$ cat src/rtl/fp_mac_arbiter.sv
// fp_mac_arbiter: round-robin front end that shares one pipelined FP multiply-add unit between two requesters
module fp_mac_arbiter #(
  parameter int SIG_WIDTH = 23,
  parameter int EXP_WIDTH = 8,
  parameter int NUM_STAGES = 4,
  localparam int W = SIG_WIDTH + EXP_WIDTH + 1
) (
  input  logic         clk,
  input  logic         rst,
  input  logic         req0_valid,
  output logic         req0_ready,
  input  logic [W-1:0] req0_a,
  input  logic [W-1:0] req0_b,
  input  logic [W-1:0] req0_c,
  input  logic [2:0]   req0_rnd,
  input  logic         req1_valid,
  output logic         req1_ready,
  input  logic [W-1:0] req1_a,
  input  logic [W-1:0] req1_b,
  input  logic [W-1:0] req1_c,
  input  logic [2:0]   req1_rnd,
  input  logic         drain,
  output logic [W-1:0] mac_a,
  output logic [W-1:0] mac_b,
  output logic [W-1:0] mac_c,
  output logic [2:0]   mac_rnd,
  output logic         mac_dg_ctrl,
  input  logic [W-1:0] mac_z,
  input  logic [7:0]   mac_status,
  output logic         resp0_valid,
  output logic         resp1_valid,
  output logic [W-1:0] resp_z,
  output logic [7:0]   resp_status,
  output logic         idle
);
  localparam int CW = $clog2(NUM_STAGES + 1);
  logic                  ptr;
  logic [2:0]            rnd_q;
  logic [NUM_STAGES-1:0] tag_v;
  logic [NUM_STAGES-1:0] tag_id;
  logic [CW-1:0]         cnt;
  logic                  g0;
  logic                  g1;
  logic                  gnt;
  logic                  emerge;
  assign g0 = !rst && !drain && req0_valid && (!ptr || !req1_valid);
  assign g1 = !rst && !drain && req1_valid && (ptr || !req0_valid);
  assign gnt = g0 | g1;
  assign req0_ready = g0;
  assign req1_ready = g1;
  assign mac_a = g0 ? req0_a : g1 ? req1_a : '0;
  assign mac_b = g0 ? req0_b : g1 ? req1_b : '0;
  assign mac_c = g0 ? req0_c : g1 ? req1_c : '0;
  assign mac_dg_ctrl = gnt;
  assign mac_rnd = rst ? 3'd0 : rnd_q;
  assign emerge = !rst && tag_v[NUM_STAGES-1];
  assign resp0_valid = emerge && !tag_id[NUM_STAGES-1];
  assign resp1_valid = emerge && tag_id[NUM_STAGES-1];
  assign resp_z = mac_z;
  assign resp_status = mac_status;
  // the operation retiring this cycle no longer counts as in flight
  assign idle = rst || (!gnt && cnt == CW'(emerge));
  always_ff @(posedge clk) begin
    if (rst) begin
      ptr    <= 1'b0;
      rnd_q  <= 3'd0;
      tag_v  <= '0;
      tag_id <= '0;
      cnt    <= '0;
    end else begin
      tag_v  <= {tag_v[NUM_STAGES-2:0], gnt};
      tag_id <= {tag_id[NUM_STAGES-2:0], g1};
      cnt    <= cnt + CW'(gnt) - CW'(emerge);
      if (gnt) begin
        ptr   <= g0;
        rnd_q <= g0 ? req0_rnd : req1_rnd;
      end
    end
  end
endmodule

$ cat config.mk
export PLATFORM = asap7
export DESIGN_NAME = fp_mac_arbiter
export DESIGN_NICKNAME = d
export VERILOG_FILES = /design/src/rtl/fp_mac_arbiter.sv
export SDC_FILE = /design/constraint.sdc
export NUM_CORES = 1
export LEC_CHECK = 0
export CAP_MARGIN = 20
export CORE_AREA = 0.8 0.8 12.6 12.8
export CORNER = TC
export CTS_CLUSTER_DIAMETER = 5
export DETAILED_ROUTE_END_ITERATION = 7
export DIE_AREA = 0 0 13.4 13.6
export DONT_BUFFER_PORTS = 1
export PLACE_DENSITY = 0.46
export SLEW_MARGIN = 20
export SYNTH_ARGS = -nofsm -noshare
export SYNTH_HDL_FRONTEND = slang
export SYNTH_SLANG_ARGS = --single-unit
$ cat constraint.sdc
# times in ps, capacitances in fF
create_clock -name clk -period 695 [get_ports clk]
set_input_delay 208.5 -clock clk [delete_from_list [all_inputs] [get_ports clk]]
set_output_delay 208.5 -clock clk [all_outputs]
set_load 1 [all_outputs]
* Word-level counts from Yosys, hierarchy flattened
Index checks and enable logic that the tools add are counted.
** Operators by class
- $add $sub $neg :: 2
- $mul :: 0
- Div/mod/pow operators :: 0
- Magnitude comparators :: 0
- Equal/unequal tests :: 1
- Shift-type cells :: 0
- Muxes and demuxes :: 8
- Bitwise logic cells :: 1
- Reduce and logical (&&, ||, !) cells :: 19
** Operators by type and width (number)
- 32-bit 2-to-1 mux :: 6
- 1-bit logical AND :: 9
- 1-bit zero test :: 7
- 3-bit 2-to-1 mux :: 2
- 3-bit by 1-bit adder with 3-bit output :: 1
- 3-bit by 1-bit equality test with 1-bit output :: 1
- 1-bit logical OR :: 3
- 3-bit by 1-bit subtractor with 3-bit output :: 1
- 1-bit bitwise OR :: 1
** Storage, ports and cells
- Register bits :: 15
- Latch bits :: 0
- Memory bits (writable) :: 0
- ROM bits :: 0
- Bits of input ports :: 243
- Logic and storage cells :: 36
- Memories kept :: 0

* Longest topological paths before layout
Gate-level depths: netlist of the first run.
- Word-level depth :: 8
- Mapped depth :: 8

* Worst setup path before layout of the first run
Ideal clock, no wire load.
- Kind :: input port to output port
- From :: input port rst
- To :: output port mac_a[28]
- Arrival :: 367.6 ps
- Required time :: 486.5 ps
- Setup slack :: 118.9 ps
- Cell stages on the path :: 7
- Path buffers :: 4
- Path through :: BUFx6f -> NOR2x2 -> OA211x2 -> BUFx6f -> BUFx12f -> BUFx6f -> AO22x2
** On the way
- Longest elaborated chain between the ends :: 6
- Elaborated cells between the ends (all ways) :: 8
- Those cells by class :: mux (2); reduce/logical (6)
** RTL lines
- start: declaration :: RTL line 9 : input logic rst,
- 1-bit zero test * :: RTL line 46, 47
- 1-bit logical AND * :: RTL line 46, 47
- 1-bit logical AND (2 in a row) :: RTL line 47 : assign g1 = !rst && !drain && req1_valid && (ptr || !req0_valid);
- 32-bit 2-to-1 mux :: RTL line 51 : assign mac_a = g0 ? req0_a : g1 ? req1_a : '0;
- 32-bit 2-to-1 mux * :: RTL line 51
- end: declaration :: RTL line 23 : output logic [W-1:0] mac_a,
Mark *: on every way between the ends. The rest lies on a longest branch, timed or not.

* Worst setup path after layout of the first run
- From :: input port rst
- To :: output port mac_c[28]
** On the way
- Longest elaborated chain between the ends :: 6
- Elaborated cells between the ends (all ways) :: 8
- Those cells by class :: mux (2); reduce/logical (6)
** RTL lines
- 1-bit zero test * :: RTL line 46, 47
- 1-bit logical AND * :: RTL line 46, 47
- 1-bit logical AND (2 in a row) :: RTL line 47
- 32-bit 2-to-1 mux :: RTL line 53 : assign mac_c = g0 ? req0_c : g1 ? req1_c : '0;
- 32-bit 2-to-1 mux * :: RTL line 53
- end: declaration :: RTL line 25 : output logic [W-1:0] mac_c,
Marked as above.

==> results of run 1 <==
## synthesized netlist by cell type (2+ instances only)
master and number:
AND2x2 4, XNOR2x2 2, AND3x1 2, INVx1 10, AO22x1 36, AO22x2 60
BUFx2 54, BUFx6f 8, AOI22x1 3, NAND2x1 5, AO21x1 2, AOI21x1 3
DFFHQNx1 15, NOR2x1 11
## cell families (layout without fill, tap and decap cells)
logic type | after synthesis | in the layout | share of synthesized area
buffers and inverters | 75 | 18 | 0.2109
xor gates and xnor gates | 3 | 3 | 0.01705
and+or+nand+nor | 26 | 26 | 0.08992
AOI/OAI and AO/OA | 106 | 106 | 0.5199
DFF | 15 | 15 | 0.1550
adders and majority gates | 1 | 1 | 0.007235
## registers in the layout, indices dropped and copies added, names as in the netlist
name	count
cnt	3
ptr	1
tag_v	4
rnd_q	3
tag_id	4
## worst max-delay path by stage
stage	end	depth (start not counted)	startpoint	slack, ps
after global routing	mac_c[28]	5	rst	62
after detailed placement	mac_c[28]	5	rst	84
after global placement	mac_c[28]	5	rst	88
final	mac_c[28]	5	rst	52
after CTS	mac_c[28]	5	rst	84
after floorplan	mac_a[28]	7	rst	119
## final cells by class
| type | instances | area [um2] | area share |
|---|---|---|---|
| multi-input combinational | 136 | 17.89 | 0.6859 |
| inverter | 11 | 0.4957 | 0.01901 |
| timing repair buffer | 3 | 0.3791 | 0.01453 |
| clock buffer | 4 | 0.3791 | 0.01453 |
| tap | 88 | 2.566 | 0.09838 |
| sequential | 15 | 4.374 | 0.1677 |
## power by group through the flow
| stage | Sequential [mW] | Clock [mW] | Combinational [mW] |
|---|---|---|---|
| finish | 0.0284 | 0.0172 | 0.0197 |
| global route | 0.0284 | 0.0183 | 0.0209 |
| CTS | 0.0284 | 0.0176 | 0.0199 |
| detailed placement | 0.0293 | 0 | 0.0200 |
| global placement | 0.0293 | 0 | 0.0199 |
| floorplan | 0.0293 | 0 | 0.0248 |
## per-layer routing
metal | routed length (um) | share of wire
M2 | 235 | 0.21
M3 | 379 | 0.33
M4 | 363 | 0.32
M5 | 159 | 0.14
M6 | 0 | 0
M7 | 0 | 0
==> summary.md, run 1 <==
| Metric | Value |
|---|---|
| Status | `complete, no violations` |
| Crit path DAT | `435 ps` |
| DR iter-0 viols | `50` |
| Post-cts gate resize count | `0` |
| CTS tree | `done` |
| Vias per cell | `8.716` |
| Layout net count | `414` |
| Initial Util | `0.2017` |
| Root Buffer | `BUFx4` |
| Clock slew at reported path FFs | `18 ps` |
| Combinational Power Share | `0.302` |
| DRC errors left | `0` |
| Crit Path Class | `primary input to output port` |
| # port buffers | `0` |
| Placement Setup Slack | `84.00 ps` |
| Sw power | `0.01906 mW` |
| Routing usage on M3 | `0.1047` |
| Slew at the pin closest to its max-slew limit | `183.4 ps` |
| Placement Rows | `44` |
| Share of cells above drive strength 1 | `0.4675` |
| Final hold violations | `0` |
| Switching Share | `0.2917` |
| R2R Path Start | `tag_v[3]$_SDFF_PP0_` |
| Final WS setup | `51.92 ps` |
| GPL Wtd Cong | `0.6076` |
| Global Route M4 Usage | `0.1126` |
| CTS Sinks | `15` |
| TNS Setup | `0 ps` |
| DR WL/cell | `4.424 um` |
| Antenna Nets Post-Route | `0` |
| CP Launch Type | `primary input` |
| Area delta synth->final | `-7.544%` |
| Warnings from Yosys | `1` |
| DP Cell Count | `253` |
| Die Wd | `13.40 um` |
| Total core area | `139.9 um2` |
| Final period util | `0.9253` |
| # Post-CTS Setup Buffers | `0` |
| Die Area | `182.2 um2` |
| Cts hold-fix bufs | `0` |
| H-tree depth | `1` |
| Worst Path Required | `487 ps` |
| Register bit total from synthesis | `15` |
| Global route hottest layer | `M4` |
| FF-to-FF setup slack | `443 ps` |
| Non-filler instance count after layout | `257` |
| Finished Cell Area | `26.08 um2` |
| Vias in the first global route | `2226` |
| Max cap viols | `0` |
| M2 usage | `0.07854` |
| Post-DP HPWL | `1024 um` |
| Clock Path Buffers | `2` |
| R2r endpoint | `cnt[2]$_SDFF_PP0_` |
| Seq pwr share | `0.434` |
| Average size of a mapped cell | `0.1248 um2` |
| Commonest non-fill, non-tap cells in the layout | `AO22x2, AO22x1, DFFHQNx1` |
| Hold Path Class | `flop to flop` |
| Max-slew violations | `0` |
| FFs w/ async S/R, synth | `0` |
| Max transition margin | `0.4268` |
| Commonest non-fill, non-tap cell in the layout | `AO22x2` |
| First-pass GRT wire length | `1409 um` |
| Worst hold stages | `1` |
| Hold_ws | `47.14 ps` |
| Router iterations before antenna repair | `3` |
| Num CTS Buffers | `3` |
| Gate Count Post-Synth | `226` |
| CP delay by family, top | `buffers and inverters` |
| IO Pins | `388` |
| Worst hold start | `tag_v[1]$_SDFF_PP0_` |
| Tot Pwr | `0.06534 mW` |
| Crit-path cells | `NOR2x2, NAND3x2, INVx2, BUFx6f, AO22x1` |
| Setup violations, final | `0` |
| Die height | `13.60 um` |
| Clock share of power | `0.264` |
| Yosys top cell by area | `AO22x2` |
| Synth area leaders | `AO22x2, AO22x1, DFFHQNx1, BUFx2, BUFx6f` |
| WL final | `1137 um` |
| Slowest cell on crit path | `AO22x1` |
| Routed via count | `2240` |
| CP endpoint kind | `output port` |
| Final core utilization | `0.1865` |
| Pint | `0.04626 mW` |
| Fillers | `563` |
| Yosys cell types | `25` |
| CP Max Fanout | `87` |
| VDD IR max | `0.7387 mV` |
| Clock skew | `1.995 ps` |
| Hold Path End | `tag_v[2]$_SDFF_PP0_` |
| RSZ-0062 raised after global routing | `no` |
| Largest net degree at the start of global routing | `88` |
| Net count after synthesis | `470` |
| Synth Flop Type | `DFFHQNx1` |
| Placed cell areas | `25.70 um2` |
| FMAX | `1555 MHz` |
| Critical path buffer and inverter count | `2` |
| R2r worst-path depth | `6` |
| Leakage power | `21.06 nW` |
| All-layer global routing usage | `0.06512` |
| Post-Syn Area | `28.21 um2` |
| GR Overflow Total | `0` |
| Number of diodes | `0` |
| Register area share after synthesis | `0.1550` |
| Post-layout minimum cycle time | `643.1 ps` |
| PD cells | `2505 nW/um2` |
| CP max stage delay | `62 ps` |
| Latest clock arrival within the worst-skew pair | `49 ps` |
| Share of the synthesized area in the top cell type | `0.3101` |
Power figures use the tool's default switching activity.
==> run 2: changes to the inputs <==
- CORE_AREA: 0.8 0.8 12.6 12.8 -> 0.8 0.8 12.4 12.6
- DIE_AREA: 0 0 13.4 13.6 -> 0 0 13.2 13.4
- PLACE_DENSITY: 0.46 -> 0.47
- REMOVE_ABC_BUFFERS: not set -> 1
==> run 2 against run 1 <==
Core utilization up 1.0 points; register-to-register slack worse by 4 ps; largest power group is now clock; fmax grew 6.2%.
==> summary.md, run 2 (synthesized netlist as in run 1, its figures left out) <==
| Metric | Value |
|---|---|
| Seq pwr share | `0.359 (was 0.434)` |
| CP max stage delay | `56 ps (was 62 ps)` |
| Critical path buffer and inverter count | `1 (was 2)` |
| Area delta synth->final | `-6.355% (was -7.544%)` |
| Layout net count | `415 (was 414)` |
| Clock Path Buffers | `2 (unchanged)` |
| Clock slew at reported path FFs | `20 ps (was 18 ps)` |
| Sw power | `0.01988 mW (was 0.01906 mW)` |
| Die Area | `176.9 um2 (was 182.2 um2)` |
| Largest net degree at the start of global routing | `65 (was 88)` |
| Cts hold-fix bufs | `0 (unchanged)` |
| Placement Rows | `43 (was 44)` |
| Status | `complete, no violations (unchanged)` |
| RSZ-0062 raised after global routing | `no (unchanged)` |
| Max transition margin | `0.5138 (was 0.4268)` |
| Crit path DAT | `397 ps (was 435 ps)` |
| # Post-CTS Setup Buffers | `0 (unchanged)` |
| CP Max Fanout | `64 (was 87)` |
| CP Launch Type | `primary input (unchanged)` |
| TNS Setup | `0 ps (unchanged)` |
| CP delay by family, top | `compound AO/OA/AOI/OAI gates (was buffers and inverters)` |
| Final WS setup | `89.29 ps (was 51.92 ps)` |
| Root Buffer | `BUFx4 (unchanged)` |
| WL final | `1574 um (was 1137 um)` |
| Clock share of power | `0.394 (was 0.264)` |
| # port buffers | `0 (unchanged)` |
| CTS tree | `done (unchanged)` |
| Vias per cell | `9.422 (was 8.716)` |
| GR Overflow Total | `0 (unchanged)` |
| Crit Path Class | `primary input to output port (unchanged)` |
| Num CTS Buffers | `3 (unchanged)` |
| VDD IR max | `1.181 mV (was 0.7387 mV)` |
| Post-layout minimum cycle time | `605.7 ps (was 643.1 ps)` |
| Setup violations, final | `0 (unchanged)` |
| Die height | `13.40 um (was 13.60 um)` |
| Commonest non-fill, non-tap cells in the layout | `AO22x2, AO22x1, DFFHQNx1 (unchanged)` |
| DRC errors left | `0 (unchanged)` |
| Final period util | `0.8715 (was 0.9253)` |
| Latest clock arrival within the worst-skew pair | `50 ps (was 49 ps)` |
| CP endpoint kind | `output port (unchanged)` |
| Slowest cell on crit path | `BUFx3 (was AO22x1)` |
| Slew at the pin closest to its max-slew limit | `155.6 ps (was 183.4 ps)` |
| Final hold violations | `0 (unchanged)` |
| DR WL/cell | `6.148 um (was 4.424 um)` |
| Largest regs | `tag_id (4), tag_v (4) (unchanged)` |
| Die Wd | `13.20 um (was 13.40 um)` |
| Crit-path cells | `NOR2x2, OA211x2, BUFx3, AO22x1 (was NOR2x2, NAND3x2, INVx2, BUFx6f, AO22x1)` |
| Post-cts gate resize count | `0 (unchanged)` |
| Hold Path Class | `flop to flop (unchanged)` |
| Pint | `0.05903 mW (was 0.04626 mW)` |
| CTS Sinks | `15 (unchanged)` |
| DR iter-0 viols | `54 (was 50)` |
| Total core area | `134.2 um2 (was 139.9 um2)` |
| IO Pins | `388 (unchanged)` |
| Vias in the first global route | `2414 (was 2226)` |
| Switching Share | `0.2519 (was 0.2917)` |
| Placement Setup Slack | `99.17 ps (was 84.00 ps)` |
| Share of cells above drive strength 1 | `0.4706 (was 0.4675)` |
| Routed via count | `2412 (was 2240)` |
| Leakage power | `21.72 nW (was 21.06 nW)` |
| Clock skew | `2.357 ps (was 1.995 ps)` |
| First-pass GRT wire length | `1973 um (was 1409 um)` |
| FMAX | `1651 MHz (was 1555 MHz)` |
| Max-slew violations | `0 (unchanged)` |
| Commonest non-fill, non-tap cell in the layout | `AO22x2 (unchanged)` |
| Combinational Power Share | `0.248 (was 0.302)` |
| GPL Wtd Cong | `0.6382 (was 0.6076)` |
| PD cells | `2988 nW/um2 (was 2505 nW/um2)` |
| All-layer global routing usage | `0.1006 (was 0.06512)` |
| Number of diodes | `0 (unchanged)` |
| Initial Util | `0.2103 (was 0.2017)` |
| Antenna Nets Post-Route | `0 (unchanged)` |
| Worst Path Required | `487 ps (about the same)` |
| Max cap viols | `0 (unchanged)` |
| H-tree depth | `1 (unchanged)` |
| Post-DP HPWL | `1473 um (was 1024 um)` |
| Router iterations before antenna repair | `3 (unchanged)` |
[run 2: changes by cell type in the layout (fill, tap and decap cells not counted), sizes merged]
cell	before	now
BUF	7	8
[run 2: final timing paths]
| check | from | end | slack [ps] | depth (start not counted) |
|---|---|---|---|---|
| setup reg to reg | ptr$_SDFFE_PP0P_ | rnd_q[1]$_SDFFE_PP0P_ | 439 | 6 |
| hold reg to reg | tag_v[2]$_SDFF_PP0_ | tag_v[3]$_SDFF_PP0_ | 47 | 1 |
| setup / recovery | rst | mac_a[4] | 89 | 4 |
| hold / removal | tag_v[2]$_SDFF_PP0_ | tag_v[3]$_SDFF_PP0_ | 47 | 1 |
[run 2: layout make-up]
cell class,instances,area [um2]
fill,557,107.7
timing repair buffer,4,0.4082
inverter,11,0.4957
tap,86,2.508
clock buffer,4,0.7436
sequential,15,4.374
multi-input combinational,136,17.89
[run 2: metrics by stage]
step | total power, mW | util | cell area, um2 | cells | hold slack [ps]
global placement | 0.04892 | 0.1914 | 25.68 | 252 | 47.89
floorplan | 0.04689 | - | 22.76 | 162 | 47.69
CTS | 0.07964 | 0.1969 | 26.42 | 256 | 47.67
detailed placement | 0.04891 | 0.1914 | 25.68 | 252 | 48.14
finish | 0.07894 | 0.1969 | 26.42 | 256 | 47.40
global route | 0.08143 | 0.1969 | 26.42 | 256 | 49.51
[run 2: layer usage]
layer  track usage  part of all wire  wire length (um)  vias to the layer above
M4          0.1661              0.30               477                      211
M3          0.1268              0.28               447                      445
M5         0.08041              0.15               231                       18
M7         0.01112             0.012                19                        -
M2          0.1167              0.21               332                     1027
M6         0.04144             0.042                66                       14
M1               -                 -                 -                      697
[run 2: power groups by stage]
stage          Clock (mW)  Sequential, mW  Combinational, mW
6_report           0.0311          0.0283             0.0195
5_1_grt            0.0326          0.0284             0.0205
2_1_floorplan           0          0.0293             0.0176
4_1_cts            0.0316          0.0283             0.0197
3_3_place_gp            0          0.0294             0.0196
3_5_place_dp            0          0.0294             0.0196
==> run 3: changes to the inputs <==
- CORE_AREA: 0.8 0.8 12.4 12.6 -> 0.8 0.8 12.5 12.7
- DIE_AREA: 0 0 13.2 13.4 -> 0 0 13.3 13.5
- MAX_ROUTING_LAYER: not set -> M5
- PLACE_DENSITY: 0.47 -> 0.46
==> run 3 against run 2 <==
Sequential share of layout area increased by 0.15 points; die area increased by 1.5%; power down 11%; clock power is 28% lower; sequential cell count is the same; register-to-register slack is essentially flat; core utilization shrank 0.79 points; largest cell class unchanged; largest power group is now registers.
==> summary.md, run 3 (synthesized netlist as in run 1, its figures left out) <==
| Metric | Value |
|---|---|
| DR WL/cell | `5.174 um (was 6.148 um)` |
| Crit path DAT | `392 ps (was 397 ps)` |
| TNS Setup | `0 ps (unchanged)` |
| Multi-input logic area | `17.89 um2 (unchanged)` |
| Root Buffer | `BUFx4 (unchanged)` |
| Layout net count | `415 (unchanged)` |
| Largest regs | `tag_id (4), tag_v (4) (unchanged)` |
| Total core area | `138.6 um2 (was 134.2 um2)` |
| CP Launch Type | `primary input (unchanged)` |
| Placement Rows | `44 (was 43)` |
| Die height | `13.50 um (was 13.40 um)` |
| CTS Sinks | `15 (unchanged)` |
| Vias per cell | `9.128 (was 9.422)` |
| Cts hold-fix bufs | `0 (unchanged)` |
| Latest clock arrival within the worst-skew pair | `50 ps (about the same)` |
| Largest net degree at the start of global routing | `61 (was 65)` |
| Status | `complete, no violations (unchanged)` |
| WL final | `1335 um (was 1574 um)` |
| IO Pins | `388 (unchanged)` |
| Worst Path Required | `487 ps (about the same)` |
| Post-layout minimum cycle time | `600.6 ps (was 605.7 ps)` |
| Initial Util | `0.2036 (was 0.2103)` |
| Die Area | `179.6 um2 (was 176.9 um2)` |
| First-pass GRT wire length | `1713 um (was 1973 um)` |
| H-tree depth | `1 (unchanged)` |
| CP Max Fanout | `60 (was 64)` |
| Reg area | `4.374 um2 (unchanged)` |
| Clock skew | `1.786 ps (was 2.357 ps)` |
| Commonest non-fill, non-tap cell in the layout | `AO22x2 (unchanged)` |
| DR iter-0 viols | `39 (was 54)` |
| # Post-CTS Setup Buffers | `0 (unchanged)` |
| Max cap viols | `0 (unchanged)` |
| CP endpoint kind | `output port (unchanged)` |
| CTS tree | `done (unchanged)` |
| FMAX | `1665 MHz (was 1651 MHz)` |
| Post-DP HPWL | `1225 um (was 1473 um)` |
| Slew at the pin closest to its max-slew limit | `151.7 ps (was 155.6 ps)` |
| Die Wd | `13.30 um (was 13.20 um)` |
| VDD IR max | `0.6787 mV (was 1.181 mV)` |
| Router iterations before antenna repair | `3 (unchanged)` |
| Leakage power | `21.14 nW (was 21.72 nW)` |
| Final period util | `0.8642 (was 0.8715)` |
| Number of diodes | `0 (unchanged)` |
| DRC errors left | `0 (unchanged)` |
| Fillers | `542 (was 557)` |
| Crit Path Class | `primary input to output port (unchanged)` |
| Antenna Nets Post-Route | `0 (unchanged)` |
| Clock Path Buffers | `2 (unchanged)` |
| Area delta synth->final | `-7.182% (was -6.355%)` |
| GR Overflow Total | `0 (unchanged)` |
| Setup violations, final | `0 (unchanged)` |
| Max transition margin | `0.5260 (was 0.5138)` |
| Final core utilization | `0.1890 (was 0.1969)` |
| All-layer global routing usage | `0.1077 (was 0.1006)` |
| Post-cts gate resize count | `0 (unchanged)` |
| RSZ-0062 raised after global routing | `no (unchanged)` |
| Hold Path Class | `flop to flop (unchanged)` |
| Commonest non-fill, non-tap cells in the layout | `AO22x2, AO22x1, DFFHQNx1 (unchanged)` |
| # port buffers | `0 (unchanged)` |
| Vias in the first global route | `2416 (was 2414)` |
| Final hold violations | `0 (unchanged)` |
| Share of cells above drive strength 1 | `0.4706 (unchanged)` |
| GPL Wtd Cong | `0.7168 (was 0.6382)` |
| Clock slew at reported path FFs | `19 ps (was 20 ps)` |
| Max-slew violations | `0 (unchanged)` |
| Routed via count | `2355 (was 2412)` |
| PD cells | `2679 nW/um2 (was 2988 nW/um2)` |
| Num CTS Buffers | `3 (unchanged)` |
==> run 3: critical path, stage by stage <==
cell and delay (ps):
NOR2x2 13, NAND3x2 28, INVx2 12, BUFx3 41
AO22x2 58
==> run 3: cell type report <==
class	instances	area share
multi-input combinational	136	0.6832
inverter	11	0.01893
tap	88	0.09800
sequential	15	0.1670
clock buffer	4	0.01949
timing repair buffer	4	0.01336
==> run 3: path summary, 6_finish.rpt <==
| path | slack, ps | endpoint | from | depth (start not counted) |
|---|---|---|---|---|
| max | 94 | mac_b[7] | rst | 5 |
| min | 48 | tag_id[2]$_SDFF_PP0_ | tag_id[1]$_SDFF_PP0_ | 1 |
| max reg2reg | 439 | cnt[2]$_SDFF_PP0_ | tag_v[3]$_SDFF_PP0_ | 6 |
| min reg2reg | 48 | tag_id[2]$_SDFF_PP0_ | tag_id[1]$_SDFF_PP0_ | 1 |
==> run 3: metrics by stage <==
step / cells / worst slack [ps] / instance area [um2] / total power [mW] / hold WS, ps
2_1_floorplan: 162 / 62.07 / 22.76 / 0.04689 / 47.69
5_1_grt: 258 / 91.70 / 26.19 / 0.07239 / 48.74
4_1_cts: 258 / 104.7 / 26.19 / 0.07047 / 48.24
3_3_place_gp: 254 / 107.4 / 25.68 / 0.04882 / 48.10
3_5_place_dp: 254 / 105.3 / 25.68 / 0.04876 / 48.14
6_report: 258 / 94.37 / 26.19 / 0.07016 / 48.39
==> run 3: metal layers <==
layer,global-route usage,up-vias,routed length [um]
M5,0.07183,0,219
M1,-,697,-
M2,0.1253,999,345
M6,-,0,0
M3,0.1090,405,401
M4,0.1205,254,368
M7,-,-,0
==> run 3: report_power, final <==
part	internal (mW)	switching, mW	total (mW)	leakage [nW]
combinational	0.00947	0.0100	0.0195	17.1
sequential	0.0275	0.000842	0.0284	3.35
clock	0.0138	0.00849	0.0223	0.665
